### src/rtl/riscv_define.sv
// Shared write-back definitions: source select codes,
// load size codes and the write-back stage state encoding.
package riscv_define;

  localparam logic [1:0] WB_SEL_ALU = 2'b00;
  localparam logic [1:0] WB_SEL_MEM = 2'b01;
  localparam logic [1:0] WB_SEL_PC4 = 2'b10;
  localparam logic [1:0] WB_SEL_CSR = 2'b11;

  localparam logic [1:0] LD_SIZE_B = 2'b00;
  localparam logic [1:0] LD_SIZE_H = 2'b01;
  localparam logic [1:0] LD_SIZE_W = 2'b10;
  localparam logic [1:0] LD_SIZE_D = 2'b11;

  typedef enum logic {
    WB_IDLE     = 1'b0,
    WB_WAIT_RSP = 1'b1
  } wb_state_e;

endpackage

### src/rtl/riscv_ld_align.sv
// Load lane select and sign/zero extension of a raw memory word.
// Purely combinational; shared with the store-to-load forward path.
module riscv_ld_align
  import riscv_define::*;
#(
  parameter int XLEN  = 32,
  parameter int OFF_W = $clog2(XLEN/8)
) (
  input  logic [XLEN-1:0]  data,
  input  logic [1:0]       size,
  input  logic             uns,
  input  logic [OFF_W-1:0] off,
  output logic [XLEN-1:0]  result
);

  logic [OFF_W-1:0] sh;
  logic [XLEN-1:0]  shifted;
  logic [XLEN-1:0]  mask;
  logic             sbit;

  always_comb begin
    sh = '0;
    unique case (1'b1)
      (size == LD_SIZE_B): sh = off;
      (size == LD_SIZE_H): sh = {off[OFF_W-1:1], 1'b0};
      (size == LD_SIZE_W): begin
        if (XLEN == 64)
          sh = {off[OFF_W-1], {(OFF_W-1){1'b0}}};
      end
      default: sh = '0;
    endcase
  end

  assign shifted = data >> {sh, 3'b000};

  // Double on a 32-bit core falls through to full width, i.e. a word.
  always_comb begin
    mask = '1;
    sbit = 1'b0;
    unique case (1'b1)
      (size == LD_SIZE_B): begin
        mask = XLEN'(8'hFF);
        sbit = shifted[7];
      end
      (size == LD_SIZE_H): begin
        mask = XLEN'(16'hFFFF);
        sbit = shifted[15];
      end
      (size == LD_SIZE_W): begin
        mask = XLEN'(32'hFFFF_FFFF);
        sbit = shifted[31];
      end
      default: begin
        mask = '1;
        sbit = 1'b0;
      end
    endcase
  end

  assign result = (shifted & mask)
                | ((sbit & ~uns) ? ~mask : '0);

endmodule

### src/rtl/riscv_wb_stage.sv
// Write-back stage: source select, load alignment, memory wait,
// register-file write port and retired-instruction counter.
module riscv_wb_stage
  import riscv_define::*;
#(
  parameter int XLEN    = 32,
  parameter int RADDR_W = 5,
  parameter int OFF_W   = $clog2(XLEN/8)
) (
  input  logic               clk,
  input  logic               rst_n,
  input  logic               in_valid,
  output logic               in_ready,
  input  logic               in_rd_we,
  input  logic [RADDR_W-1:0] in_rd_addr,
  input  logic [1:0]         in_wb_sel,
  input  logic [XLEN-1:0]    in_alu_res,
  input  logic [XLEN-1:0]    in_pc4,
  input  logic [XLEN-1:0]    in_csr_val,
  input  logic [1:0]         in_ld_size,
  input  logic               in_ld_unsigned,
  input  logic [OFF_W-1:0]   in_byte_off,
  input  logic               mem_rsp_valid,
  input  logic [XLEN-1:0]    mem_rsp_data,
  output logic               rf_we,
  output logic [RADDR_W-1:0] rf_waddr,
  output logic [XLEN-1:0]    rf_wdata,
  output logic               retire,
  output logic [63:0]        instret
);

  wb_state_e state, state_nx;

  logic               h_we;
  logic [RADDR_W-1:0] h_addr;
  logic [1:0]         h_size;
  logic               h_uns;
  logic [OFF_W-1:0]   h_off;

  logic               accept;
  logic               is_mem;
  logic               capture;
  logic               do_wr;
  logic               wr_we;
  logic [RADDR_W-1:0] wr_addr;
  logic [XLEN-1:0]    wr_data;
  logic [XLEN-1:0]    sel_data;
  logic [XLEN-1:0]    ld_data;

  logic [1:0]         a_size;
  logic               a_uns;
  logic [OFF_W-1:0]   a_off;

  assign in_ready = (state == WB_IDLE);
  assign accept   = in_valid & in_ready;
  assign is_mem   = (in_wb_sel == WB_SEL_MEM);

  // Held fields drive the aligner while a load is outstanding.
  assign a_size = (state == WB_WAIT_RSP) ? h_size : in_ld_size;
  assign a_uns  = (state == WB_WAIT_RSP) ? h_uns  : in_ld_unsigned;
  assign a_off  = (state == WB_WAIT_RSP) ? h_off  : in_byte_off;

  riscv_ld_align #(
    .XLEN  (XLEN),
    .OFF_W (OFF_W)
  ) u_ld_align (
    .data   (mem_rsp_data),
    .size   (a_size),
    .uns    (a_uns),
    .off    (a_off),
    .result (ld_data)
  );

  always_comb begin
    sel_data = in_alu_res;
    unique case (1'b1)
      (in_wb_sel == WB_SEL_ALU): sel_data = in_alu_res;
      (in_wb_sel == WB_SEL_MEM): sel_data = ld_data;
      (in_wb_sel == WB_SEL_PC4): sel_data = in_pc4;
      (in_wb_sel == WB_SEL_CSR): sel_data = in_csr_val;
      default:                   sel_data = in_alu_res;
    endcase
  end

  always_comb begin
    state_nx = state;
    capture  = 1'b0;
    do_wr    = 1'b0;
    wr_we    = in_rd_we;
    wr_addr  = in_rd_addr;
    wr_data  = sel_data;
    unique case (state)
      WB_IDLE: begin
        if (accept) begin
          if (is_mem && !mem_rsp_valid) begin
            capture  = 1'b1;
            state_nx = WB_WAIT_RSP;
          end else begin
            do_wr = 1'b1;
          end
        end
      end
      WB_WAIT_RSP: begin
        wr_we   = h_we;
        wr_addr = h_addr;
        wr_data = ld_data;
        if (mem_rsp_valid) begin
          do_wr    = 1'b1;
          state_nx = WB_IDLE;
        end
      end
      default: state_nx = WB_IDLE;
    endcase
  end

  always_ff @(posedge clk) begin
    if (!rst_n) begin
      state    <= WB_IDLE;
      rf_we    <= 1'b0;
      rf_waddr <= '0;
      rf_wdata <= '0;
      retire   <= 1'b0;
      instret  <= '0;
      h_we     <= 1'b0;
      h_addr   <= '0;
      h_size   <= '0;
      h_uns    <= 1'b0;
      h_off    <= '0;
    end else begin
      state  <= state_nx;
      retire <= do_wr;
      rf_we  <= do_wr & wr_we & (wr_addr != '0);
      if (do_wr) begin
        rf_waddr <= wr_addr;
        rf_wdata <= wr_data;
        instret  <= instret + 64'd1;
      end
      if (capture) begin
        h_we   <= in_rd_we;
        h_addr <= in_rd_addr;
        h_size <= in_ld_size;
        h_uns  <= in_ld_unsigned;
        h_off  <= in_byte_off;
      end
    end
  end

endmodule

### config.mk
export PLATFORM = ihp-sg13g2
export DESIGN_NAME = riscv_wb_stage
export DESIGN_NICKNAME = d
export VERILOG_FILES = /design/src/rtl/riscv_define.sv /design/src/rtl/riscv_ld_align.sv /design/src/rtl/riscv_wb_stage.sv
export SDC_FILE = /design/constraint.sdc
export NUM_CORES = 1
export LEC_CHECK = 0
export BUFFER_PORTS_ARGS = -buffer_cell sg13g2_buf_1
export CAP_MARGIN = 10
export CELL_PAD_IN_SITES_DETAIL_PLACEMENT = 2
export CELL_PAD_IN_SITES_GLOBAL_PLACEMENT = 2
export CORE_MARGIN = 24
export CORE_UTILIZATION = 25
export CTS_CLUSTER_DIAMETER = 50
export DETAILED_ROUTE_END_ITERATION = 8
export PLACE_DENSITY_LB_ADDON = 0.12
export SLEW_MARGIN = 40
export SYNTH_ARGS = -nofsm -noshare
export SYNTH_HDL_FRONTEND = slang
export SYNTH_SLANG_ARGS = --single-unit
### constraint.sdc
create_clock -name clk -period 3 [get_ports clk]
set_input_delay 0.6 -clock clk [delete_from_list [all_inputs] [get_ports clk]]
set_output_delay 0.6 -clock clk [all_outputs]
set_load 0.02 [all_outputs]
### ihp-sg13g2_excerpts/config.mk
# From ihp-sg13g2/config.mk (excerpt)
# A value set with ?= is a default, which the design's own settings replace.
export DONT_USE_CELLS += \
sg13g2_lgcp_1 \
sg13g2_sighold \
sg13g2_slgcp_1 \
sg13g2_dfrbp_2
export IO_PLACER_V ?= Metal2
export IO_PLACER_H ?= Metal3
export CORE_MARGIN ?= 17.5
export PLACE_DENSITY ?= 0.65
export MIN_ROUTING_LAYER    ?= Metal2
export MAX_ROUTING_LAYER    ?= Metal5
### ihp-sg13g2_excerpts/tech.lef
# From ihp-sg13g2/lef/sg13g2_tech.lef (excerpt)
LAYER Metal1
  TYPE ROUTING ;
  DIRECTION HORIZONTAL ;
  PITCH 0.42 ;
  WIDTH 0.16 ;
END Metal1
LAYER Metal2
  TYPE ROUTING ;
  DIRECTION VERTICAL ;
  PITCH 0.48 ;
  WIDTH 0.20 ;
END Metal2
LAYER Metal3
  TYPE ROUTING ;
  DIRECTION HORIZONTAL ;
  PITCH 0.42 ;
  WIDTH 0.20 ;
END Metal3
LAYER Metal4
  TYPE ROUTING ;
  DIRECTION VERTICAL ;
  PITCH 0.48 ;
  WIDTH 0.20 ;
END Metal4
LAYER Metal5
  TYPE ROUTING ;
  DIRECTION HORIZONTAL ;
  PITCH 0.42 ;
  WIDTH 0.20 ;
END Metal5
# From ihp-sg13g2/lef/sg13g2_stdcell.lef (excerpt)
SITE CoreSite
  CLASS CORE ;
  SIZE 0.48 BY 3.78 ;
END CoreSite
### ihp-sg13g2_excerpts/setRC.tcl
# From ihp-sg13g2/setRC.tcl (excerpt)
# Resistance in kohm and capacitance in pF, per um of wire. Final timing uses extracted values instead.
set_layer_rc -layer Metal2 -resistance 2.53519E-03 -capacitance 1.69121E-04
set_layer_rc -layer Metal3 -resistance 1.54329E-03 -capacitance 1.82832E-04
set_layer_rc -layer Metal4 -resistance 6.31424E-04 -capacitance 1.66454E-04
set_layer_rc -layer Metal5 -resistance 6.84051E-04 -capacitance 8.57431E-05
set_wire_rc -signal -resistance 2.07259E-03 -capacitance 1.73072E-04
set_wire_rc -clock -resistance 2.48603E-03 -capacitance 1.44812E-04
### ihp-sg13g2_excerpts/cells.lib
/* Parts of the Liberty data used for synthesis and timing (excerpt, values as in the source).
   Cells: for some kinds of gate, the type with the most instances after synthesis of run 1. Some
   cells of the worst setup path after synthesis of run 1 are included. Some of that path's arcs
   have their delay table, with only the index points near the path's slews and loads. The other
   tables are samples, cut to their first index points. Everything else is left out. */
/* ihp-sg13g2/lib/sg13g2_stdcell_typ_1p20V_25C.lib */
library (sg13g2_stdcell_typ_1p20V_25C) {
  delay_model : table_lookup;
  capacitive_load_unit (1,pf);
  leakage_power_unit : "1pW";
  time_unit : "1ns";
  voltage_unit : "1V";
  input_threshold_pct_fall : 50;
  input_threshold_pct_rise : 50;
  nom_temperature : 25;
  nom_voltage : 1.2;
  output_threshold_pct_fall : 50;
  output_threshold_pct_rise : 50;
  slew_lower_threshold_pct_fall : 20;
  slew_lower_threshold_pct_rise : 20;
  slew_upper_threshold_pct_fall : 80;
  slew_upper_threshold_pct_rise : 80;
  operating_conditions (sg13g2_stdcell_typ_1p20V_25C) {
    process : 1;
    temperature : 25;
    voltage : 1.2;
  }
  lu_table_template (TIMING_DELAY_7x7ds1) {
    variable_1 : input_net_transition;
    variable_2 : total_output_net_capacitance;
  }
  power_lut_template (passive_POWER_7x1ds1) {
    variable_1 : input_transition_time;
  }
  cell (sg13g2_a21oi_1) {
    area : 9.072;
    cell_leakage_power : 114.477;
    pin (Y) {
      direction : "output";
      function : "!((A1*A2)+B1)";
    }
    pin (A1) {
      direction : "input";
      capacitance : 0.00301392;
      rise_capacitance : 0.00298592;
      fall_capacitance : 0.00304192;
    }
    pin (A2) {
      direction : "input";
      capacitance : 0.00304949;
      rise_capacitance : 0.00309582;
      fall_capacitance : 0.00300316;
    }
    pin (B1) {
      direction : "input";
      capacitance : 0.00287829;
      rise_capacitance : 0.0029488;
      fall_capacitance : 0.00280779;
    }
  }
  cell (sg13g2_buf_1) {
    area : 7.2576;
    cell_leakage_power : 110.317;
    pin (X) {
      direction : "output";
      function : "A";
    }
    pin (A) {
      direction : "input";
      capacitance : 0.00226339;
      rise_capacitance : 0.00229273;
      fall_capacitance : 0.00223405;
    }
  }
  cell (sg13g2_buf_8) {
    area : 23.5872;
    pin (X) {
      direction : "output";
      function : "A";
      timing () {
        related_pin : "A";
        timing_sense : positive_unate;
        timing_type : combinational;
        cell_rise (TIMING_DELAY_7x7ds1) {
          index_1 ("0.0186, 0.0966");
          index_2 ("0.001, 0.1872, 0.312");
          values ( \
            "0.0558704, 0.128711, 0.172578", \
            "0.0936785, 0.167695, 0.211413" \
          );
        }
      }
    }
    pin (A) {
      direction : "input";
      capacitance : 0.00856578;
      rise_capacitance : 0.00870885;
      fall_capacitance : 0.00842272;
    }
  }
  cell (sg13g2_dfrbpq_1) {
    area : 48.9888;
    cell_leakage_power : 510.516;
    pin (Q) {
      direction : "output";
      function : "IQ";
    }
    pin (CLK) {
      direction : "input";
      capacitance : 0.00276968;
      rise_capacitance : 0.00296935;
      fall_capacitance : 0.00253673;
      internal_power () {
        rise_power (passive_POWER_7x1ds1) {
          index_1 ("0.0186, 0.0966");
          values ( \
            "0.0110468, 0.0106605" \
          );
        }
      }
    }
    pin (D) {
      direction : "input";
      capacitance : 0.00141962;
      rise_capacitance : 0.00140953;
      fall_capacitance : 0.00142972;
    }
    pin (RESET_B) {
      direction : "input";
      capacitance : 0.00508666;
      rise_capacitance : 0.00509659;
      fall_capacitance : 0.00507838;
    }
    ff (IQ,IQN) {
      clear : "RESET_B'";
      clocked_on : "CLK";
      next_state : "D";
    }
  }
  cell (sg13g2_mux2_1) {
    area : 18.144;
    cell_leakage_power : 246.339;
    pin (X) {
      direction : "output";
      function : "(!S*A0)+(S*A1)";
    }
    pin (A0) {
      direction : "input";
      capacitance : 0.00278055;
      rise_capacitance : 0.00282301;
      fall_capacitance : 0.00273808;
    }
    pin (A1) {
      direction : "input";
      capacitance : 0.00288461;
      rise_capacitance : 0.0029269;
      fall_capacitance : 0.00284232;
    }
    pin (S) {
      direction : "input";
      capacitance : 0.00505031;
      rise_capacitance : 0.00509659;
      fall_capacitance : 0.00500403;
    }
  }
  cell (sg13g2_nand4_1) {
    area : 10.8864;
    pin (Y) {
      direction : "output";
      function : "!(A*B*C*D)";
      timing () {
        related_pin : "A";
        timing_sense : negative_unate;
        timing_type : combinational;
        cell_fall (TIMING_DELAY_7x7ds1) {
          index_1 ("0.3294, 0.6408");
          index_2 ("0.001, 0.0234");
          values ( \
            "0.128065, 0.362824", \
            "0.166688, 0.458366" \
          );
        }
      }
    }
    pin (A) {
      direction : "input";
      capacitance : 0.00287103;
      rise_capacitance : 0.00290247;
      fall_capacitance : 0.00283958;
    }
    pin (B) {
      direction : "input";
      capacitance : 0.00301034;
      rise_capacitance : 0.00310698;
      fall_capacitance : 0.00291369;
    }
    pin (C) {
      direction : "input";
      capacitance : 0.00302907;
      rise_capacitance : 0.00313842;
      fall_capacitance : 0.00291972;
    }
    pin (D) {
      direction : "input";
      capacitance : 0.00299934;
      rise_capacitance : 0.00312127;
      fall_capacitance : 0.00287742;
    }
  }
  cell (sg13g2_nor2_1) {
    area : 7.2576;
    cell_leakage_power : 82.9235;
    pin (Y) {
      direction : "output";
      function : "!(A+B)";
    }
    pin (A) {
      direction : "input";
      capacitance : 0.00304068;
      rise_capacitance : 0.00301218;
      fall_capacitance : 0.00306918;
    }
    pin (B) {
      direction : "input";
      capacitance : 0.00291906;
      rise_capacitance : 0.00299277;
      fall_capacitance : 0.00284534;
    }
  }
  cell (sg13g2_nor4_2) {
    area : 21.7728;
    pin (Y) {
      direction : "output";
      function : "!(A+B+C+D)";
      timing () {
        related_pin : "A";
        timing_sense : negative_unate;
        timing_type : combinational;
        cell_rise (TIMING_DELAY_7x7ds1) {
          index_1 ("0.0186, 0.0966, 0.174");
          index_2 ("0.001, 0.0468, 0.078");
          values ( \
            "0.111204, 0.386114, 0.570494", \
            "0.13666, 0.41212, 0.597162", \
            "0.153314, 0.431654, 0.616906" \
          );
        }
      }
    }
    pin (A) {
      direction : "input";
      capacitance : 0.00575888;
      rise_capacitance : 0.00569235;
      fall_capacitance : 0.0058254;
    }
    pin (B) {
      direction : "input";
      capacitance : 0.00571716;
      rise_capacitance : 0.00569981;
      fall_capacitance : 0.0057345;
    }
    pin (C) {
      direction : "input";
      capacitance : 0.00567206;
      rise_capacitance : 0.00570015;
      fall_capacitance : 0.00564397;
    }
    pin (D) {
      direction : "input";
      capacitance : 0.00553397;
      rise_capacitance : 0.00571868;
      fall_capacitance : 0.00534926;
    }
  }
  cell (sg13g2_or3_1) {
    area : 12.7008;
    pin (X) {
      direction : "output";
      function : "(A+B+C)";
      timing () {
        related_pin : "C";
        timing_sense : positive_unate;
        timing_type : combinational;
        cell_fall (TIMING_DELAY_7x7ds1) {
          index_1 ("0.0186, 0.0966");
          index_2 ("0.001, 0.0234");
          values ( \
            "0.11264, 0.18736", \
            "0.141305, 0.216676" \
          );
        }
      }
    }
    pin (A) {
      direction : "input";
      capacitance : 0.00259423;
      rise_capacitance : 0.00260481;
      fall_capacitance : 0.00258366;
    }
    pin (B) {
      direction : "input";
      capacitance : 0.00252763;
      rise_capacitance : 0.00256438;
      fall_capacitance : 0.00249088;
    }
    pin (C) {
      direction : "input";
      capacitance : 0.00240308;
      rise_capacitance : 0.00249939;
      fall_capacitance : 0.00230678;
    }
  }
}
# Use of the excerpt's cells after synthesis of run 1
synth_cell_usage:
  columns: ["cell_type", "count", "total_area_um2"]
  rows:
  - ["dfrbpq_1", 115, 5633.7]
  - ["nor2_1", 110, 798.3]
  - ["a21oi_1", 64, 580.6]
  - ["mux2_1", 53, 961.6]
  - ["buf_1", 44, 319.3]
  - ["nand4_1", 28, 304.8]
  - ["buf_8", 6, 141.5]
  - ["or3_1", 6, 76.2]
  - ["nor4_2", 3, 65.3]
  - ["other types (30)", 337, 3783.6]
  - ["total", 766, 12665.0]

# Slew, load and delay along the worst setup path after synthesis of run 1
# OpenSTA, ideal clock, no wires.
synth_launch:
  path_kind: "input -> register"
  input_arrival_ns: 0.6000
synth_path_arcs:
  columns: ["cell_type", "arc", "edge_in_out", "input_slew_ns", "fanout", "output_load_pF", "cell_delay_ns", "t_out_ns"]
  rows:
  - ["buf_8", "A->X", "rise->rise", 0.0000, 7, 0.0247, 0.0561, 0.6561]
  - ["nand2b_1", "A_N->Y", "rise->rise", 0.0250, 4, 0.0148, 0.0951, 0.7512]
  - ["a21oi_2", "A2->Y", "rise->fall", 0.0719, 5, 0.0224, 0.1084, 0.8596]
  - ["nor4_2", "A->Y", "fall->rise", 0.0913, 5, 0.0347, 0.3377, 1.1973]
  - ["nand4_1", "A->Y", "rise->fall", 0.3496, 1, 0.0036, 0.1577, 1.3549]
  - ["buf_4", "A->X", "fall->fall", 0.1274, 7, 0.0214, 0.1242, 1.4792]
  - ["or3_1", "C->X", "fall->fall", 0.0350, 1, 0.0060, 0.1354, 1.6145]
  - ["a21oi_2", "A2->Y", "fall->rise", 0.0437, 1, 0.0014, 0.0611, 1.6756]
synth_path_end:
  t_arrival_ns: 1.6756
  t_required_ns: 2.8748
  setup_slack_ns: 1.1992

==> results of run 1 <==
==> per-stage QoR <==
stage	hold WS [ns]	setup slack, ns	cell area [µm²]	util
2_1_floorplan	0.282	1.20	13500	-
3_3_place_gp	0.301	0.731	15200	0.308
4_1_cts	0.316	0.915	16800	0.340
5_1_grt	0.328	0.749	16800	0.340
3_5_place_dp	0.309	0.660	15200	0.308
6_report	0.310	0.960	16800	0.340
==> final cells by class <==
class,count,area [µm²]
fill,3511,32500
clock inverter,13,70.8
inverter,14,78.0
sequential,115,5630
clock buffer,49,1500
tie,115,835
timing repair buffer,316,2300
multi-input combinational,574,6350
==> power breakdown <==
group	switching, µW	total [µW]	internal, µW
clock	654	2250	1590
sequential	17.0	2150	2140
combinational	217	359	142
total	888	4760	3870
==> kinds of logic after synthesis <==
| kind of cell | after synthesis | synth area share |
|---|---|---|
| DFF | 115 | 0.445 |
| and+or+nand+nor | 295 | 0.209 |
| other | 1 | 0.000573 |
| muxes | 61 | 0.0986 |
| buffers and inverters | 76 | 0.0533 |
| xor gates and xnor gates | 59 | 0.0676 |
| AOI/OAI and AO/OA | 159 | 0.126 |
==> flip-flops by register name (all words and copies together), names as in the netlist <==
name,cells
instret,64
rf_wdata,32
h_addr,5
rf_waddr,5
h_off,2
h_size,2
h_uns,1
h_we,1
retire,1
rf_we,1
state,1
==> final timing paths <==
kind              slack, ns           to         from  cells after the start
setup / recovery       0.96  instret[26]   instret[4]                      8
hold / removal         0.31  rf_waddr[2]  rf_waddr[2]                      2
setup reg to reg       0.96  instret[26]   instret[4]                      8
hold reg to reg        0.31  rf_waddr[2]  rf_waddr[2]                      2
==> cell usage after synthesis (6+ instances only) <==
| cell type | instances |
|---|---|
| a22oi_1 | 34 |
| xor2_1 | 38 |
| mux4_1 | 7 |
| nor3_1 | 11 |
| buf_2 | 7 |
| inv_1 | 13 |
| and2_1 | 17 |
| and3_1 | 9 |
| and4_1 | 7 |
| buf_8 | 6 |
| nor2_1 | 110 |
| dfrbpq_1 | 115 |
| o21ai_1 | 39 |
| or3_1 | 6 |
| nand4_1 | 28 |
| a21o_1 | 16 |
| xnor2_1 | 21 |
| nand2_1 | 38 |
| nand3_1 | 25 |
| nand2b_1 | 15 |
| buf_1 | 44 |
| mux2_1 | 53 |
| nor4_1 | 11 |
| a21oi_1 | 64 |
==> layer usage <==
layer	GRT usage	wire length [µm]
Metal5	0	0
Metal2	0.160	20100
Metal3	0.119	19500
Metal4	0	150
==> worst max-delay path: stages, from the launching register on <==
cell      delay (ns)
dfrbpq_1        0.22
and4_2          0.23
nand4_1         0.28
nor4_2          0.40
buf_1           0.24
buf_1           0.20
nand4_1         0.17
xor2_1          0.13
nor2_1          0.05
==> run summary, run 1 <==
status -> finished, violations left
failing checks -> max-fanout violations
post-synth top area share -> 0.445
Core Area -> 0.0493 mm²
die area -> 0.0746 mm²
global-route wire length before repair -> 56800 µm
CTS Root Cell -> buf_8
TritonCTS sink count -> 115
Worst EP arrival -> 2.28 ns
RSZ-0062 raised after global routing -> no
worst-margin pin slew -> 0.605 ns
PwrDens -> 284 mW/mm²
via count -> 6531
num rows -> 58
Setup Skew -> 0.00596 ns
cts repair resizes -> 0
Startpoint Class -> flop
Synth Instances -> 766
Cell Area, Synth -> 0.0127 mm²
vias in the first global route -> 7389
slew margin rel. -> 0.759
final period utilization -> 0.680
Setup TNS -> 0 ns
count of cell types in the netlist -> 39
nature of the critical path endpoint -> flop
Bufs on Longest Clock Path -> 3
post-route ant nets -> 0
H-tree depth -> 5
top-level I/O count -> 249
Overflow after GRT -> 0
Leak Pwr -> 2.06 µW
Pre-antenna DRT Iters -> 4
CTS tree -> built
Vias per Instance -> 5.46
Synth Flop Type -> dfrbpq_1
Synth area leaders -> dfrbpq_1, mux2_1, nor2_1, a21oi_1, xor2_1
pin count of the biggest net entering global routing -> 17
hold buffers post-CTS -> 0
Initial Util -> 0.257
most frequent cells in the layout -> buf_1, dfrbpq_1, tiehi, nor2_1, a21oi_1
max cap viols -> 0
antenna cells -> 0
Final Critical Period -> 2.04 ns
total power -> 4760 µW
Hold Path Class -> flop to flop
Max Freq -> 490 MHz
number of setup buffers added after CTS -> 0
sequential area share after synthesis -> 0.445
antenna violations before repair -> 0
Critical Path RT -> 3.24 ns
count of final setup violators -> 0
Placed Instances -> 1134
synth-to-layout area growth -> 32.4%
IO buf count -> 248
Worst-path clk slew -> 0.02 ns
# DRC -> 0
leading cell type in the layout, fill and taps excluded -> buf_1
leading area contributor after synthesis -> dfrbpq_1
latest clock arrival within the worst-skew pair -> 0.37 ns
Final Hold Vio Count -> 0
Die Y -> 273 µm
total CTS buffers -> 49
Yosys reg bits -> 115
All-Layer GR Usage -> 0.0689
share of cells above drive strength 1 -> 0.0560
placed wire-length estimate -> 32800 µm
Syn Area/Cell -> 16.5 µm²
NumNets Final -> 1330
Well Taps -> 0
RePlAce Congestion -> 0.587
VDD IR max -> 8.55 mV
CP Max Fanout -> 8
non-filler instance count after layout -> 1196
Iter 0 DRT Violations -> 262
Setup Crit Path Kind -> flop to flop
Max Transition Viols Final -> 0
post-DR wirelength/cell -> 33.3 µm
Post-Route WL -> 39800 µm
Chip Width -> 273 µm
max-fanout violation count -> 1
yosys warns -> 1
(Power assumes the default switching activity.)
==> run 2: changes to the inputs <==
==> constraint.sdc (replaced) <==
create_clock -name clk -period 2 [get_ports clk]
set_input_delay 0.4 -clock clk [delete_from_list [all_inputs] [get_ports clk]]
set_output_delay 0.4 -clock clk [all_outputs]
set_load 0.02 [all_outputs]
==> run 2 against run 1 <==
The run still ends with max-fanout violations unresolved; routed wire length up 2.0%; sequential share of layout area down 0.30 points; combinational power up 51%; clock skew down 0.0018 ns; fmax up 15%; critical path depth down 1; global-route usage up 0.23 points; core utilization up 0.31 points; cell count up 1.3%; power up 50%; critical path type unchanged; critical endpoint is now instret[55]; largest cell class unchanged.
==> run summary, run 2 (synthesis gave the netlist of run 1 again) <==
status -> finished, violations left
failing checks -> max-fanout violations
CTS tree -> built
RSZ-0062 raised after global routing -> no
hold buffers post-CTS -> 0
Critical Path RT -> 2.25 ns
final period utilization -> 0.884
non-filler instance count after layout -> 1212
Worst-path clk slew -> 0.03 ns
antenna violations before repair -> 0
via count -> 6607
Post-Route WL -> 40600 µm
fin area -> 0.0169 mm²
Setup TNS -> 0 ns
Iter 0 DRT Violations -> 241
slew margin rel. -> 0.809
Chip Width -> 273 µm
max cap viols -> 0
NumNets Final -> 1346
PwrDens -> 423 mW/mm²
Initial Util -> 0.257
Die Y -> 273 µm
Setup Crit Path Kind -> flop to flop
CP Max Fanout -> 8
number of setup buffers added after CTS -> 0
Max Freq -> 566 MHz
global-route wire length before repair -> 58900 µm
Overflow after GRT -> 0
post-route ant nets -> 0
top-level I/O count -> 249
Leak Pwr -> 2.06 µW
pre-CTS setup slack -> 0.137 ns
most frequent cells in the layout -> buf_1, dfrbpq_1, tiehi, nor2_1, a21oi_1
antenna cells -> 0
share of cells above drive strength 1 -> 0.0644
placed inst area -> 0.0153 mm²
cts repair resizes -> 0
Multi-input gate area -> 0.00635 mm²
filler instances -> 3483
Max Transition Viols Final -> 0
pin count of the biggest net entering global routing -> 17
VDD IR max -> 4.85 mV
Worst EP arrival -> 2.02 ns
register with the most flip-flops -> instret
leading registers by flop count -> instret x64, rf_wdata x32
max-fanout violation count -> 1
synth-to-layout area growth -> 33.6%
placed wire-length estimate -> 33600 µm
RePlAce Congestion -> 0.581
Bufs on Longest Clock Path -> 3
CTS Root Cell -> buf_8
Worst Slack Setup Final -> 0.233 ns
nature of the critical path endpoint -> flop
post-DR wirelength/cell -> 33.5 µm
Final Hold Vio Count -> 0
latest clock arrival within the worst-skew pair -> 0.37 ns
worst-margin pin slew -> 0.479 ns
TritonCTS sink count -> 115
Pre-antenna DRT Iters -> 4
# DRC -> 0
vias in the first global route -> 7577
Setup Skew -> 0.00415 ns
Util after Layout -> 0.344
Well Taps -> 0
H-tree depth -> 5
leading cell type in the layout, fill and taps excluded -> buf_1
count of final setup violators -> 0
Reg area -> 0.00563 mm²
All-Layer GR Usage -> 0.0712
IO buf count -> 248
Startpoint Class -> flop
Hold Path Class -> input port to flop
total CTS buffers -> 49
Vias per Instance -> 5.45
die area -> 0.0746 mm²
max FFs per register -> 64
num rows -> 58
Placed Instances -> 1150
Core Area -> 0.0493 mm²
Final Critical Period -> 1.77 ns
-- run 2: cell types whose count changed in the layout (fill, tap and decap cells not counted) --
cell and delta:
buf_1 +5, buf_8 +1, buf_2 +10
-- run 2: final timing paths --
path	startpoint	to	slack, ns	depth (start not counted)
worst min-delay path	in_rd_addr[2]	h_addr[2]	0.24	3
worst min register to register	h_we	h_we	0.30	2
worst max register to register	instret[4]	instret[55]	0.23	7
worst max-delay path	instret[4]	instret[55]	0.23	7
-- run 2: area by class of cell --
| cell class | instances | share of cell area |
|---|---|---|
| repair buffers | 332 | 0.145 |
| multi-input cells | 574 | 0.375 |
| clock inverters | 13 | 0.00418 |
| clock buffers | 49 | 0.0889 |
| inverters | 14 | 0.00461 |
| flip-flops and latches | 115 | 0.333 |
| tie cells | 115 | 0.0493 |
-- run 2: layer usage --
metal	up-vias	global-route usage	wire, µm
Metal1	3570	-	-
Metal2	3015	0.165	20500
Metal3	22	0.124	19900
Metal4	0	0	233
Metal5	-	0	0
-- run 2: where the power goes --
group	switching [µW]	internal, µW	total (µW)
Combinational	323	220	542
Sequential	29.4	3210	3240
Clock	984	2390	3370
Total	1340	5810	7150
-- run 2: critical path, cell delays in order (launching register included) --
cell	delay [ns]
dfrbpq_1	0.23
and4_2	0.23
nand4_1	0.28
or4_2	0.34
buf_2	0.16
nor4_1	0.22
xnor2_1	0.14
nor2_1	0.05
-- run 2: metrics by stage --
stage	hold slack [ns]	power [µW]
floorplan	0.282	3580
global placement	0.298	3810
detailed placement	0.300	3810
CTS	0.202	7230
global route	0.211	7430
finish	0.238	7150
==> run 3: changes to the inputs <==
--- a/config.mk
+++ b/config.mk
@@ -5,6 +5,7 @@
 export SDC_FILE = /design/constraint.sdc
 export NUM_CORES = 1
 export LEC_CHECK = 0
+export ABC_AREA = 1
 export BUFFER_PORTS_ARGS = -buffer_cell sg13g2_buf_1
 export CAP_MARGIN = 10
 export CELL_PAD_IN_SITES_DETAIL_PLACEMENT = 2
@@ -18,3 +19,4 @@
 export SYNTH_ARGS = -nofsm -noshare
 export SYNTH_HDL_FRONTEND = slang
 export SYNTH_SLANG_ARGS = --single-unit
+export TNS_END_PERCENT = 10
==> run 3 against run 2 <==
The flow still finishes with violations (max-fanout violations); critical path depth rose by 3; highest routed layer unchanged; cell area increased by 1.4%; worst hold slack better by 0.015 ns; non-clock buffer count grew 25; first-iteration DRC count increased by 1.2%; clock power hardly changed; synthesized cell count is 22% higher; combinational power increased by 5.2%; sequential share of layout area down 0.45 points; clock-buffer cell count unchanged; routed wire length rose by 6.4%; power increased by 0.61%.
==> run summary, run 3 <==
Min-Delay Path Depth -> 3
sequential area share after synthesis -> 0.451
status -> finished, violations left
max FFs per register -> 64
Vias per Instance -> 5.31
Critical Path RT -> 2.24 ns
Synth Instances -> 933
RePlAce Congestion -> 0.579
total power -> 7190 µW
Well Taps -> 0
worst-margin pin slew -> 0.454 ns
max-fanout violation count -> 1
placed wire-length estimate -> 36400 µm
Util after Layout -> 0.351
NumNets Final -> 1547
filler instances -> 3590
global-route wire length before repair -> 64300 µm
Post-Route WL -> 43100 µm
Die Y -> 272 µm
Leak Pwr -> 2.00 µW
Syn Area/Cell -> 13.4 µm²
Pre-antenna DRT Iters -> 4
synth cell count leaders -> a21oi_1, nand2_1, o21ai_1
All-Layer GR Usage -> 0.0774
PwrDens -> 419 mW/mm²
failing checks -> max-fanout violations
final period utilization -> 0.897
Worst Slack Setup Final -> 0.205 ns
non-filler instance count after layout -> 1413
hold buffers post-CTS -> 0
Multi-input gate area -> 0.00581 mm²
pre-CTS setup slack -> -0.00897 ns
antenna violations before repair -> 0
register with the most flip-flops -> instret
Worst-path clk slew -> 0.02 ns
Final Hold Vio Count -> 0
count of final setup violators -> 0
Yosys reg bits -> 115
TritonCTS sink count -> 115
Reg area -> 0.00564 mm²
pin count of the biggest net entering global routing -> 17
Core Area -> 0.0489 mm²
num rows -> 58
post-synth top area share -> 0.451
latest clock arrival within the worst-skew pair -> 0.38 ns
CTS tree -> built
RR Endpoint -> instret[62]
VDD IR max -> 13.2 mV
Max Freq -> 557 MHz
antenna cells -> 0
vias in the first global route -> 8666
post-DR wirelength/cell -> 30.5 µm
FF-to-FF path depth -> 10
synth-to-layout area growth -> 37.3%
total CTS buffers -> 49
Synth area leaders -> dfrbpq_1, a21oi_1, o21ai_1, nand2_1, inv_1
Overflow after GRT -> 0
Synth Flop Type -> dfrbpq_1
Final Critical Period -> 1.79 ns
top-level I/O count -> 249
Chip Width -> 272 µm
post-route ant nets -> 0
yosys warns -> 1
Reg2Reg Setup Slack -> 0.21 ns
worst r2r src -> instret[24]
CTS Root Cell -> buf_8
hold path endpoint -> h_addr[2]
via count -> 7498
Worst EP arrival -> 2.04 ns
number of setup buffers added after CTS -> 0
Initial Util -> 0.255
share of cells above drive strength 1 -> 0.0587
IO buf count -> 248
max cap viols -> 0
count of cell types in the netlist -> 32
leading cell type in the layout, fill and taps excluded -> buf_1
Bufs on Longest Clock Path -> 3
# DRC -> 0
leading registers by flop count -> instret x64, rf_wdata x32
die area -> 0.0737 mm²
Max Transition Viols Final -> 0
leading area contributor after synthesis -> dfrbpq_1
Startpoint Class -> flop
nature of the critical path endpoint -> flop
H-tree depth -> 5
RSZ-0062 raised after global routing -> yes
Placed Instances -> 1351
Setup Skew -> 0.0217 ns
Cell Area, Synth -> 0.0125 mm²
Iter 0 DRT Violations -> 244
count leader, synth -> a21oi_1
fin area -> 0.0172 mm²
Hold Path Class -> input port to flop
slew margin rel. -> 0.819
most frequent cells in the layout -> buf_1, a21oi_1, inv_1, nand2_1, o21ai_1
placed inst area -> 0.0156 mm²
Setup Crit Path Kind -> flop to flop
Hold Crit Start -> in_rd_addr[2]
CP Max Fanout -> 7
cts repair resizes -> 0
-- run 3: cell count changes after synthesis, sizes merged, moves of 20 or more --
cell / before / now
a21oi: 68 / 141
inv: 14 / 117
mux2: 54 / 0
nand2: 39 / 132
nand4: 28 / 8
nor2: 114 / 58
nor3: 12 / 50
o21ai: 39 / 126
xor2: 38 / 2
-- run 3: cells by family (layout without fill, tap and decap cells) --
kind of cell,Yosys count,after routing,share of synthesized area
AND/OR/NAND/NOR,327,327,0.218
AO/OA/AOI/OAI,316,316,0.240
buffers and inverters,170,536,0.0857
flip-flops,115,115,0.451
XOR/XNOR,4,4,0.00465
other,1,115,0.000581
-- run 3: power by group --
part           internal, µW  switching (µW)  total (µW)
logic                   189             380         570
registers              3210            27.4        3240
clock network          2390             997        3390
total                  5790            1400        7190
-- run 3: layout make-up --
type                    count  share of cell area
multi-input cells         647               0.338
inverters                 117              0.0380
tie cells                 115              0.0487
flip-flops and latches    115               0.329
clock buffers              49              0.0877
clock inverters            13             0.00412
repair buffers            357               0.155
-- run 3: critical path: stages (launching register included) --
cell and delay (ns):
dfrbpq_1 0.21, nand4_1 0.20, nor2_1 0.12, nand3_1 0.14, nand2b_1 0.15, nor3_2 0.15, nand4_1 0.21, nor3_2 0.23
nand3_1 0.11, nand2b_1 0.05, nor2b_1 0.09
-- run 3: worst max path at each step --
stage | from | endpoint | slack (ns)
after detailed placement | in_wb_sel[0] | instret[15] | -0.009
final | instret[24] | instret[62] | 0.21
after global routing | instret[14] | instret[62] | -0.08
after global placement | in_wb_sel[0] | instret[15] | 0.02
after CTS | state | rf_wdata[20] | 0.11
after floorplan | in_wb_sel[0] | instret[62] | 0.25
-- run 3: metrics by stage --
step	hold slack (ns)	TNS [ns]
2_1_floorplan	0.266	0
3_3_place_gp	0.279	0
3_5_place_dp	0.283	-0.00897
4_1_cts	0.228	0
5_1_grt	0.196	-0.183
6_report	0.253	0
-- run 3: routing by layer --
layer | track usage | share of wire | up-vias | wire [µm]
Metal1 | - | - | 4076 | -
Metal2 | 0.183 | 0.53 | 3394 | 22700
Metal3 | 0.131 | 0.47 | 28 | 20100
Metal4 | 0.000411 | 0.0073 | 0 | 315
Metal5 | 0 | 0 | - | 0
